[config.mk]
export PLATFORM = ihp-sg13g2
export DESIGN_NAME = spi_chan_sched
export DESIGN_NICKNAME = d
export VERILOG_FILES = /design/src/rtl/spi_chan_sched.sv
export SDC_FILE = /design/constraint.sdc
export NUM_CORES = 1
export LEC_CHECK = 0
export ABC_AREA = 1
export CORE_MARGIN = 22
export CORE_UTILIZATION = 50
export CTS_CLUSTER_SIZE = 5
export DETAILED_ROUTE_END_ITERATION = 10
export DONT_BUFFER_PORTS = 1
export PLACE_DENSITY = 0.7
export SLEW_MARGIN = 20
export SYNTH_ARGS = -nofsm -noshare
export SYNTH_HDL_FRONTEND = slang
export SYNTH_SLANG_ARGS = --single-unit
export TNS_END_PERCENT = 10
[constraint.sdc]
create_clock -name clk -period 1.2 [get_ports clk]
set_clock_uncertainty 0.15 [all_clocks]
set_input_delay 0.06 -clock clk [delete_from_list [all_inputs] [get_ports clk]]
set_output_delay 0.06 -clock clk [all_outputs]
set_load 0.03 [all_outputs]
[src/rtl/spi_chan_sched.sv]
// Round-robin scheduler sharing one SPI serializer and its 1-to-4 demux between
// four requesters, with a CS guard gap after each transfer and a hung-transfer timeout.
module spi_chan_sched #(
   parameter int unsigned GUARD_CYCLES = 2,
   parameter int unsigned TIMEOUT      = 255,
   parameter int unsigned CNT_WIDTH    = 8
) (
   input  logic       clk,
   input  logic       rst,
   input  logic [3:0] req,
   input  logic       xfer_done,
   output logic [3:0] grant,
   output logic [1:0] sel,
   output logic       xfer_start,
   output logic       busy,
   output logic       err,
   output logic [1:0] err_chan
);

   typedef enum logic [1:0] {IDLE, START, WAIT, GUARD} state_t;

   localparam logic [CNT_WIDTH-1:0] GUARD_LOAD   = CNT_WIDTH'(GUARD_CYCLES);
   localparam logic [CNT_WIDTH-1:0] TIMEOUT_LAST = CNT_WIDTH'(TIMEOUT - 1);

   state_t               state;
   logic [1:0]           last;
   logic [1:0]           winner;
   logic [CNT_WIDTH-1:0] cnt;
   logic                 done_ok;
   logic                 timeout_hit;

   // Scan offsets from farthest to nearest so the closest requester after 'last' wins.
   always_comb begin
      winner = last;
      for (int unsigned i = 4; i >= 1; i--) begin
         if (req[last + 2'(i)]) winner = last + 2'(i);
      end
   end

   // A done coinciding with the start pulse belongs to no transfer and is ignored.
   assign done_ok     = xfer_done && !xfer_start;
   assign timeout_hit = (TIMEOUT != 0) && !done_ok && (cnt == TIMEOUT_LAST);

   always_ff @(posedge clk) begin
      if (rst) begin
         state      <= IDLE;
         grant      <= '0;
         sel        <= '0;
         xfer_start <= 1'b0;
         busy       <= 1'b0;
         err        <= 1'b0;
         err_chan   <= '0;
         last       <= 2'd3;
         cnt        <= '0;
      end else begin
         xfer_start <= 1'b0;
         err        <= 1'b0;
         case (state)
            IDLE: begin
               if (|req) begin
                  sel   <= winner;
                  grant <= 4'(1) << winner;
                  last  <= winner;
                  state <= START;
                  busy  <= 1'b1;
               end
            end
            START: begin
               xfer_start <= 1'b1;
               cnt        <= '0;
               state      <= WAIT;
            end
            WAIT: begin
               if (done_ok || timeout_hit) begin
                  grant <= '0;
                  if (timeout_hit) begin
                     err      <= 1'b1;
                     err_chan <= sel;
                  end
                  if (GUARD_CYCLES == 0) begin
                     state <= IDLE;
                     busy  <= 1'b0;
                  end else begin
                     state <= GUARD;
                     cnt   <= GUARD_LOAD;
                  end
               end else begin
                  cnt <= cnt + 1'b1;
               end
            end
            GUARD: begin
               if (cnt == CNT_WIDTH'(1)) begin
                  state <= IDLE;
                  busy  <= 1'b0;
               end else begin
                  cnt <= cnt - 1'b1;
               end
            end
            default: begin
               state <= IDLE;
               busy  <= 1'b0;
            end
         endcase
      end
   end

endmodule

==> key figures, run 1 <==
Final layout
  • Post-layout nets: 278
  • # fillers: 281
  • Proportion of layout cells with a drive suffix above 1: 0.213
  • Multi-input gate area: 0.00140 mm^2
  • Area growth, synth to finish: 26.4%
  • Register area: 0.00114 mm^2
  • Post-route cell area: 0.00333 mm^2
  • N_diodes: 0
  • Core Util, Final: 0.640

Pwr
  • Comb pwr share: 0.316
  • P_sw: 0.762 mW
  • Internal Power: 1.71 mW
  • Max VDD drop: 0.00527 V
  • PD cells: 742 mW/mm^2
  • Flop pwr share: 0.540
  • Total Power: 2.47 mW
  • Switch share: 0.308
  • Leak pwr: 131 nW
  • Clock share of power: 0.144

Run status
  • Failing checks: negative hold slack, negative setup slack
  • Status: complete, but fails checks

Detailed routing
  • DR vias/cell: 5.49
  • WL per Instance: 19.9 um
  • First-pass DRT Iterations: 4
  • Routed length on Metal3: 2240 um
  • # DRC: 0
  • Number of DRC markers in iteration 0: 66
  • DRT Metal2 WL: 2960 um
  • Routed wire length: 5400 um
  • Detailed-route via count: 1,493
  • Post-route ant nets: 0
  • Metal4 WL: 199 um

Yosys
  • Synthesized flop and latch total: 23
  • Synth area leaders: dfrbpq_1, nand2_1, nor2_1
  • Synth Instances: 201
  • Most frequent cell after synthesis: nand2_1
  • Syn avg cell area: 13.1 um^2
  • Cell area after synthesis: 0.00263 mm^2
  • Top cell type by total area after synthesis: dfrbpq_1
  • Sequential area share after synthesis: 0.428
  • Synth unique cells: 25
  • Dominant synthesized flop cell: dfrbpq_1
  • Top cells by count, synth: nand2_1, nor2_1, dfrbpq_1
  • Top cell type's share of synthesized area: 0.428
  • Yosys warns: 1

Clock network
  • CTS tree: done
  • Clk Latency, worst-skew pair: 0.20 ns
  • CTS Root Cell: buf_4
  • H-tree depth: 2
  • Clk sinks: 23
  • Total CTS buffers: 5
  • Clk buf depth: 2
  • CTS Hold Bufs: 3
  • Worst-path clk slew: 0.05 ns

Global routing
  • Vias in the first global route: 1,402
  • Grt total ovfl: 0
  • Initial antenna violation count: 0
  • First-pass GRT wire length: 8610 um
  • GR Util All Layers: 0.0554
  • Largest net degree at the start of global routing: 20

Floorplan
  • Site row count: 19
  • Core box area: 0.00521 mm^2
  • Die Span Y: 117 um
  • Die footprint: 0.0136 mm^2
  • I/O pin cnt: 18
  • Die span in x: 117 um
  • Initial core utilization: 0.506
  • Tap cells: 0

Place
  • Detailed Place HPWL: 3970 um
  • Placement Cell Area: 0.00302 mm^2
  • I/O Buffers: 0
  • Place WS: -0.0713 ns
  • Final Wtd Congestion: 0.517

Critical path
  • CP endpoint kind: flop
  • Worst r2r dst: grant[1]
  • Critical Path Start: cnt[7]
  • Crit-path max FO: 7
  • Startpoint types: flop
  • Worst setup path class: flop to flop
  • FF-to-FF path depth: 9
  • Reg2reg setup slack: -0.09 ns
  • Crit path capture: grant[1]
  • Reg-to-reg startpoint: cnt[7]
  • Crit path DAT: 1.21 ns
  • Critical Path RT: 1.12 ns

Job
  • Max-Cap Viols: 0

STA
  • Max-slew violation count: 0
  • Final hold vios: 17
  • Ratio of final minimum period to clock period: 1.07
  • Max-fanout violation count: 0
  • Slew of the pin with the lowest slew margin: 0.254 ns
  • Setup-failing EPs final: 10
  • Fmax: 776 MHz
  • Worst rel slew slack: 0.899
  • Setup ws final: -0.0892 ns
  • Hold Slack: -0.237 ns
  • Final worst path period need: 1.29 ns
  • RSZ-0062 raised after global routing: yes

Hold path
  • Hold Path Class: primary input to flop
## sequential cells by signal (all words and copies together), names as in the netlist
| name | flops |
|---|---|
| err | 1 |
| cnt | 8 |
| busy | 1 |
| xfer_start | 1 |
| err_chan | 2 |
| grant | 4 |
| sel | 2 |
| state | 2 |
| last | 2 |
## metal layers
layer	track usage	part of all wire	vias up
Metal5	0	0	-
Metal4	0	0.037	0
Metal3	0.0830	0.41	40
Metal2	0.147	0.55	668
Metal1	-	-	785
## power groups by stage
| stage | Combinational (mW) | Sequential [mW] | Clock [mW] |
|---|---|---|---|
| 5_1_grt | 0.868 | 1.35 | 0.396 |
| 3_3_place_gp | 0.650 | 1.34 | 0 |
| 6_report | 0.781 | 1.34 | 0.356 |
| 3_5_place_dp | 0.671 | 1.34 | 0 |
| 4_1_cts | 0.718 | 1.33 | 0.365 |
| 2_1_floorplan | 0.493 | 1.32 | 0 |
## layout by cell type (no fill, tap or decap), drive strengths merged
master / netlist / layout
a21oi: 19 / 19
dlygate4sd3: 0 / 2
nor4: 1 / 1
a22oi: 2 / 2
inv: 24 / 25
nor2b: 8 / 8
a221oi: 3 / 3
nand4: 1 / 1
nor3: 8 / 8
o21ai: 8 / 8
nor2: 34 / 34
nand2b: 6 / 6
buf: 4 / 49
and2: 2 / 2
xnor2: 3 / 3
nand3: 10 / 10
dfrbpq: 23 / 23
tiehi: 1 / 23
dlygate4sd2: 0 / 1
nand2: 43 / 43
nand3b: 1 / 1
## through the flow
step,setup TNS (ns),instances
floorplan,0,223
CTS,-0.0541,268
detailed placement,-0.365,254
global route,-1.61,272
finish,-0.418,272
global placement,-0.226,254
## timing repair
item / 4_1_cts / 5_1_grt
endpoints found under the hold margin: 23 / 17
setup endpoints to repair: 14 / 18
gates resized for setup: 13 / 23
setup buffers: 3 / 4
pin swaps: 4 / 14
## final cells by class
| type | instances | share of cell area |
|---|---|---|
| Tie cell | 23 | 0.0501 |
| Timing Repair Buffer | 45 | 0.113 |
| Inverter | 24 | 0.0463 |
| Clock inverter | 1 | 0.00163 |
| Clock buffer | 7 | 0.0262 |
| Multi-Input combinational cell | 149 | 0.419 |
| Sequential cell | 23 | 0.343 |
## how the worst min path moves through the flow
stage / from / end / slack, ns / cells after the start
2_1_floorplan: xfer_start / xfer_start / 0.11 / 0
3_3_place_gp: rst / state[0] / -0.03 / 1
3_5_place_dp: rst / state[0] / -0.03 / 1
4_1_cts: rst / cnt[3] / -0.24 / 1
5_1_grt: rst / cnt[4] / -0.25 / 1
6_report: rst / cnt[4] / -0.24 / 1
## kinds of logic after synthesis
logic type	synth area share
flops	0.428
buf+inv	0.0716
compound gates	0.120
xor+xnor	0.0165
other cells	0.00275
simple gates	0.362
## critical path: stages (launching register included)
cell      delay, ns
dfrbpq_1       0.24
nand2_2        0.07
nor2_2         0.06
nand3_1        0.11
nand2_2        0.07
nand3_1        0.08
buf_4          0.11
nor2_2         0.06
nand3_1        0.11
a21oi_2        0.09
No activity file was read; power rests on OpenSTA's default activity.
==> run 2: changes to the inputs <==
--- a/config.mk
+++ b/config.mk
@@ -6,12 +6,12 @@
 export NUM_CORES = 1
 export LEC_CHECK = 0
 export ABC_AREA = 1
+export BUFFER_PORTS_ARGS = -buffer_cell sg13g2_buf_2
 export CORE_MARGIN = 22
 export CORE_UTILIZATION = 50
 export CTS_CLUSTER_SIZE = 5
 export DETAILED_ROUTE_END_ITERATION = 10
-export DONT_BUFFER_PORTS = 1
-export PLACE_DENSITY = 0.7
+export PLACE_DENSITY = 0.74
 export SLEW_MARGIN = 20
 export SYNTH_ARGS = -nofsm -noshare
 export SYNTH_HDL_FRONTEND = slang
==> key figures, run 2 (synthesized netlist as in run 1, its figures left out) <==
Floorplan
  • Site row count: 19 (unchanged)
  • Die footprint: 0.0136 mm^2 (unchanged)
  • I/O pin cnt: 18 (unchanged)
  • Die span in x: 117 um (unchanged)
  • Tap cells: 0 (unchanged)
  • Core box area: 0.00521 mm^2 (unchanged)
  • Die Span Y: 117 um (unchanged)
  • Initial core utilization: 0.506 (unchanged)

Clock network
  • H-tree depth: 2 (unchanged)
  • Worst-path clk slew: 0.05 ns (about the same)
  • CTS Root Cell: buf_4 (unchanged)
  • Total CTS buffers: 5 (unchanged)
  • Clk sinks: 23 (unchanged)
  • Clk buf depth: 2 (unchanged)
  • CTS tree: done (unchanged)
  • Clk Latency, worst-skew pair: 0.19 ns (was 0.20 ns)

Place
  • Placement Cell Area: 0.00324 mm^2 (was 0.00302 mm^2)
  • I/O Buffers: 17 (was 0)
  • Final Wtd Congestion: 0.505 (was 0.517)
  • Detailed Place HPWL: 3900 um (was 3970 um)

Detailed routing
  • DR vias/cell: 5.11 (was 5.49)
  • Top Layer Used: Metal4 (unchanged)
  • Metal4 WL: 152 um (was 199 um)
  • Routed length on Metal3: 2260 um (was 2240 um)
  • # DRC: 0 (unchanged)
  • Post-route ant nets: 0 (unchanged)
  • Number of DRC markers in iteration 0: 69 (was 66)
  • Routed wire length: 5210 um (was 5400 um)
  • Detailed-route via count: 1,517 (was 1,493)
  • First-pass DRT Iterations: 4 (unchanged)
  • WL per Instance: 17.5 um (was 19.9 um)
  • DRT Metal2 WL: 2790 um (was 2960 um)

STA
  • Final hold vios: 0 (was 17)
  • Setup-failing EPs final: 9 (was 10)
  • Max-slew violation count: 0 (unchanged)
  • Setup ws final: -0.0663 ns (was -0.0892 ns)
  • Fmax: 790 MHz (was 776 MHz)
  • Slew of the pin with the lowest slew margin: 0.220 ns (was 0.254 ns)
  • Max-fanout violation count: 0 (unchanged)
  • Ratio of final minimum period to clock period: 1.06 (was 1.07)
  • Final worst path period need: 1.27 ns (was 1.29 ns)
  • Setup tns final: -0.368 ns (was -0.418 ns)
  • RSZ-0062 raised after global routing: yes (unchanged)
  • Worst rel slew slack: 0.912 (was 0.899)

Global routing
  • Largest net degree at the start of global routing: 8 (was 20)
  • GR Util All Layers: 0.0528 (was 0.0554)
  • Grt total ovfl: 0 (unchanged)
  • First-pass GRT wire length: 8240 um (was 8610 um)
  • Vias in the first global route: 1,490 (was 1,402)
  • Initial antenna violation count: 0 (unchanged)

Final layout
  • Top flop regs: cnt: 8 flops, grant: 4 flops (unchanged)
  • Largest Register: cnt (unchanged)
  • Multi-input gate area: 0.00139 mm^2 (was 0.00140 mm^2)
  • Largest register FFs: 8 (unchanged)
  • Most frequent cells in the layout: buf_1, nand2_1, tiehi (unchanged)
  • Post-layout nets: 303 (was 278)
  • Leading cell type in the layout, fill and taps excluded: buf_1 (unchanged)
  • # fillers: 291 (was 281)
  • Post-route cell area: 0.00354 mm^2 (was 0.00333 mm^2)
  • Proportion of layout cells with a drive suffix above 1: 0.253 (was 0.213)
  • N_diodes: 0 (unchanged)
  • Register area: 0.00114 mm^2 (about the same)
  • Area growth, synth to finish: 34.4% (was 26.4%)

Hold path
  • Hold Path Class: primary input to flop (unchanged)
  • Worst Min Path Start: xfer_done (was rst)

Critical path
  • Critical Path RT: 1.13 ns (was 1.12 ns)
  • Critical Path Start: last[0] (was cnt[7])
  • CP dominant cell by count: nor2b_1 (was nand3_1)
  • Startpoint types: flop (unchanged)
  • Crit path DAT: 1.19 ns (was 1.21 ns)
  • Slowest CP cell: dfrbpq_2 (was dfrbpq_1)
  • Crit-path max FO: 4 (was 7)
  • Reg2reg setup slack: -0.07 ns (was -0.09 ns)
  • Worst setup path class: flop to flop (unchanged)
  • CP endpoint kind: flop (unchanged)
  • Crit path cell chain: buf_2 -> inv_2 -> nand2_1 -> nand2_2 -> nor2_2 -> nor2_1 -> a21oi_2 -> nor2_2 -> nor2b_1 -> nor2b_1 -> nor2b_1 (was nand2_2 -> nor2_2 -> nand3_1 -> nand2_2 -> nand3_1 -> buf_4 -> nor2_2 -> nand3_1 -> a21oi_2)
  • Worst path max stage delay: 0.21 ns (was 0.24 ns)
  • Reg-to-reg startpoint: last[0] (was cnt[7])

Pwr
  • Max VDD drop: 0.0113 V (was 0.00527 V)
  • PD cells: 719 mW/mm^2 (was 742 mW/mm^2)
  • Leak pwr: 117 nW (was 131 nW)

Run status
  • Failing checks: negative setup slack (was negative hold slack, negative setup slack)
  • Status: complete, but fails checks (unchanged)

Job
  • Max-Cap Viols: 0 (unchanged)
## run 2: routing by layer
metal   global-route usage  up-vias
Metal5                   0        -
Metal4                   0        0
Metal3              0.0879       36
Metal2               0.128      650
Metal1                   -      831
## run 2: where the power goes
part           switching, mW  internal, mW
Combinational          0.535         0.389
Sequential            0.0680          1.20
Clock                  0.175         0.175
Total                  0.778          1.77
## run 2: area by class of cell
type | count | area share
Clock buffer | 7 | 0.0246
Tie cell | 23 | 0.0472
Clock inverter | 1 | 0.00154
Inverter | 24 | 0.0410
Sequential cell | 23 | 0.322
Timing Repair Buffer | 70 | 0.170
Multi-Input combinational cell | 149 | 0.394
## run 2: worst paths after layout
check | to | cells past startpoint
worst min register to register | grant[3] | 2
worst min-delay path | cnt[1] | 5
worst max register to register | grant[0] | 11
worst max-delay path | grant[0] | 11
## run 2: repair_timing
item	4_1_cts	5_1_grt
cloned	0	0
pin swaps	7	9
hold buffers	2	0
setup endpoints to repair	17	19
hold endpoints to repair	2	0
resized for setup	15	18
setup buffers	3	1
## run 2: worst max-delay path: cells and delay by family (launching register included)
family	cells	cell delay [ns]
and+or+nand+nor	8	0.56
DFF	1	0.21
buffers and inverters	2	0.13
AOI/OAI and AO/OA	1	0.11
## run 2: metrics by stage
step	utilization	setup slack (ns)	power, mW	cells	hold slack, ns
after floorplan	-	0.00815	1.81	223	0.110
after global routing	0.680	-0.163	2.68	297	0.104
final	0.680	-0.0663	2.54	297	0.0814
after detailed placement	0.623	-0.0960	2.06	283	0.0758
after global placement	0.623	-0.0567	2.05	283	0.0762
after CTS	0.663	-0.0343	2.47	296	0.0685
==> run 3: changes to the inputs <==
--- a/config.mk
+++ b/config.mk
@@ -5,7 +5,7 @@
 export SDC_FILE = /design/constraint.sdc
 export NUM_CORES = 1
 export LEC_CHECK = 0
-export ABC_AREA = 1
+export ABC_AREA = 0
 export BUFFER_PORTS_ARGS = -buffer_cell sg13g2_buf_2
 export CORE_MARGIN = 22
 export CORE_UTILIZATION = 50
==> key figures, run 3 <==
Run status
  • Status: complete, but fails checks (unchanged)
  • Failing checks: negative setup slack (unchanged)

Global routing
  • Metal4 Use GR: 0 (unchanged)
  • Metal3 usage: 0.0825 (was 0.0879)
  • GR peak layer: Metal2 (unchanged)
  • Vias in the first global route: 1,589 (was 1,490)
  • First-pass GRT wire length: 9550 um (was 8240 um)
  • Metal2 Use GR: 0.173 (was 0.128)
  • GR Util All Layers: 0.0608 (was 0.0528)
  • Grt total ovfl: 0 (unchanged)
  • Largest net degree at the start of global routing: 9 (was 8)
  • Initial antenna violation count: 0 (unchanged)

STA
  • Max-fanout violation count: 0 (unchanged)
  • Setup ws final: -0.0350 ns (was -0.0663 ns)
  • RSZ-0062 raised after global routing: yes (unchanged)
  • Slew of the pin with the lowest slew margin: 0.205 ns (was 0.220 ns)
  • Worst rel slew slack: 0.918 (was 0.912)
  • Final worst path period need: 1.24 ns (was 1.27 ns)
  • Fmax: 810 MHz (was 790 MHz)
  • Final hold vios: 0 (unchanged)
  • Ratio of final minimum period to clock period: 1.03 (was 1.06)
  • Max-slew violation count: 0 (unchanged)
  • Setup-failing EPs final: 5 (was 9)

Floorplan
  • Die span in x: 117 um (about the same)
  • Die Span Y: 117 um (about the same)
  • Die footprint: 0.0137 mm^2 (was 0.0136 mm^2)
  • Core box area: 0.00521 mm^2 (unchanged)
  • I/O pin cnt: 18 (unchanged)
  • Tap cells: 0 (unchanged)
  • Initial core utilization: 0.512 (was 0.506)
  • Site row count: 19 (unchanged)

Place
  • Detailed Place HPWL: 4430 um (was 3900 um)
  • I/O Buffers: 17 (unchanged)
  • Final Wtd Congestion: 0.512 (was 0.505)
  • Placed insts: 250 (was 283)

Yosys
  • Sequential area share after synthesis: 0.423 (was 0.428)
  • Synthesized flop and latch total: 23 (unchanged)
  • Synth area leaders: dfrbpq_1, o21ai_1, a21oi_1 (was dfrbpq_1, nand2_1, nor2_1)
  • Yosys warns: 1 (unchanged)
  • Cell area after synthesis: 0.00266 mm^2 (was 0.00263 mm^2)
  • Most frequent cell after synthesis: dfrbpq_1 (was nand2_1)
  • Synth unique cells: 32 (was 25)
  • Top cells by count, synth: dfrbpq_1, o21ai_1, a21oi_1, nor2_1, nor3_1 (was nand2_1, nor2_1, dfrbpq_1)
  • Top cell type's share of synthesized area: 0.423 (was 0.428)
  • Synth Instances: 181 (was 201)
  • Syn avg cell area: 14.7 um^2 (was 13.1 um^2)
  • Dominant synthesized flop cell: dfrbpq_1 (unchanged)
  • Top cell type by total area after synthesis: dfrbpq_1 (unchanged)

Detailed routing
  • Post-route ant nets: 0 (unchanged)
  • First-pass DRT Iterations: 4 (unchanged)
  • WL per Instance: 21.5 um (was 17.5 um)
  • # DRC: 0 (unchanged)
  • DR vias/cell: 6.05 (was 5.11)
  • Number of DRC markers in iteration 0: 75 (was 69)
  • Detailed-route via count: 1,646 (was 1,517)
  • Routed wire length: 5850 um (was 5210 um)

Final layout
  • Post-layout nets: 280 (was 303)
  • Leading cell type in the layout, fill and taps excluded: buf_1 (unchanged)
  • Register area: 0.00114 mm^2 (about the same)
  • Largest Register: cnt (unchanged)
  • Core Util, Final: 0.671 (was 0.680)
  • # fillers: 275 (was 291)
  • Largest register FFs: 8 (unchanged)
  • Final std cells w/o fill: 272 (was 297)
  • Most frequent cells in the layout: buf_1, buf_2, tiehi (was buf_1, nand2_1, tiehi)
  • Area growth, synth to finish: 31.2% (was 34.4%)
  • N_diodes: 0 (unchanged)
  • Proportion of layout cells with a drive suffix above 1: 0.246 (was 0.253)
  • Multi-input gate area: 0.00142 mm^2 (was 0.00139 mm^2)
  • Top flop regs: cnt: 8 flops, grant: 4 flops (unchanged)

Pwr
  • Clock share of power: 0.163 (was 0.138)
  • Switch share: 0.243 (was 0.306)
  • Flop pwr share: 0.588 (was 0.499)
  • Internal Power: 1.51 mW (was 1.77 mW)
  • PD cells: 570 mW/mm^2 (was 719 mW/mm^2)
  • Comb pwr share: 0.249 (was 0.363)
  • P_sw: 0.484 mW (was 0.778 mW)
  • Max VDD drop: 0.00692 V (was 0.0113 V)
  • Leak pwr: 123 nW (was 117 nW)

Job
  • Max-Cap Viols: 0 (unchanged)

Critical path
  • Startpoint types: flop (unchanged)
  • FF-to-FF path depth: 7 (was 11)
  • Critical Path Start: cnt[3] (was last[0])
  • Critical Path RT: 1.12 ns (was 1.13 ns)
  • Reg-to-reg startpoint: cnt[3] (was last[0])
  • Crit path DAT: 1.16 ns (was 1.19 ns)
  • Crit-path max FO: 5 (was 4)
  • Worst setup path class: flop to flop (unchanged)
  • CP endpoint kind: flop (unchanged)
  • Reg2reg setup slack: -0.04 ns (was -0.07 ns)
  • Worst r2r dst: cnt[7] (was grant[0])

Clock network
  • Total CTS buffers: 5 (unchanged)
  • CTS Root Cell: buf_4 (unchanged)
  • CTS tree: done (unchanged)
  • Clk buf depth: 2 (unchanged)
  • H-tree depth: 2 (unchanged)
  • Clk sinks: 23 (unchanged)
  • Worst-path clk slew: 0.05 ns (about the same)
  • Clk Latency, worst-skew pair: 0.19 ns (about the same)

Hold path
  • Hold Path Class: primary input to flop (unchanged)
  • Hold worst-path end: err_chan[1] (was cnt[1])
  • Worst Min Path Start: rst (was xfer_done)
  • Worst hold stages: 3 (was 5)
==> run 3: cell types whose count changed after synthesis, sizes merged, moves of 6 or more <==
| cell | change |
|---|---|
| o21ai | +12 |
| nor2 | -18 |
| or2 | +7 |
| inv | -17 |
| buf | +6 |
| nand2 | -32 |
==> run 3: area by class of cell <==
cell class	count	share of cell area
inverter	7	0.0125
sequential	23	0.327
clock buffer	5	0.0208
multi-input combinational	140	0.407
tie	23	0.0478
timing repair buffer	73	0.184
clock inverter	1	0.00156
==> run 3: worst max-delay path by stage <==
stage | end | slack, ns | cells past startpoint
after floorplan | grant[0] | -0.02 | 6
after global placement | cnt[1] | -0.09 | 6
after detailed placement | cnt[1] | -0.10 | 5
after CTS | cnt[6] | -0.02 | 6
after global routing | cnt[0] | -0.08 | 6
final | cnt[7] | -0.04 | 7
==> run 3: power groups by stage <==
stage	sequential [mW]	clock (mW)	combinational, mW
floorplan	1.19	0	0.264
global placement	1.17	0	0.390
detailed placement	1.17	0	0.402
CTS	1.16	0.338	0.458
global route	1.18	0.356	0.543
finish	1.17	0.325	0.496
==> run 3: cell families (layout without fill, tap and decap cells) <==
kind of cell | after synthesis | in the layout | share of synthesized area
other | 1 | 23 | 0.00272
XOR/XNOR | 2 | 2 | 0.0109
buffers and inverters | 17 | 86 | 0.0722
AO/OA/AOI/OAI | 45 | 45 | 0.167
flip-flops | 23 | 23 | 0.423
AND/OR/NAND/NOR | 93 | 93 | 0.324
==> run 3: metrics by stage <==
step / setup slack, ns / area, um^2 / power, mW / setup TNS, ns / hold slack, ns
3_5_place_dp: -0.105 / 3120 / 1.57 / -0.803 / 0.136
3_3_place_gp: -0.0884 / 3120 / 1.56 / -0.416 / 0.130
4_1_cts: -0.0152 / 3390 / 1.96 / -0.0468 / 0.0129
5_1_grt: -0.0812 / 3490 / 2.07 / -0.754 / 0.0295
6_report: -0.0350 / 3490 / 1.99 / -0.0821 / 0.0301
2_1_floorplan: -0.0197 / 2820 / 1.46 / -0.0391 / 0.110
==> run 3: worst max-delay path, stage by stage (launching register included) <==
cell	delay [ns]
dfrbpq_2	0.21
buf_2	0.09
nor4_2	0.15
nand2b_1	0.10
buf_2	0.10
o21ai_1	0.11
and3_1	0.16
nor3_1	0.04
==> run 3: what timing repair did <==
item,4_1_cts,5_1_grt
endpoints found under the setup margin,16,19
resized for setup,18,20
setup buffers,10,5
pin swaps,10,21
hold buffers,1,0
hold endpoints to repair,1,0
==> run 3: metal layers <==
metal | wire length, um | share of wire
Metal4 | 426 | 0.073
Metal3 | 2230 | 0.38
Metal2 | 3190 | 0.55
Metal5 | 0 | 0
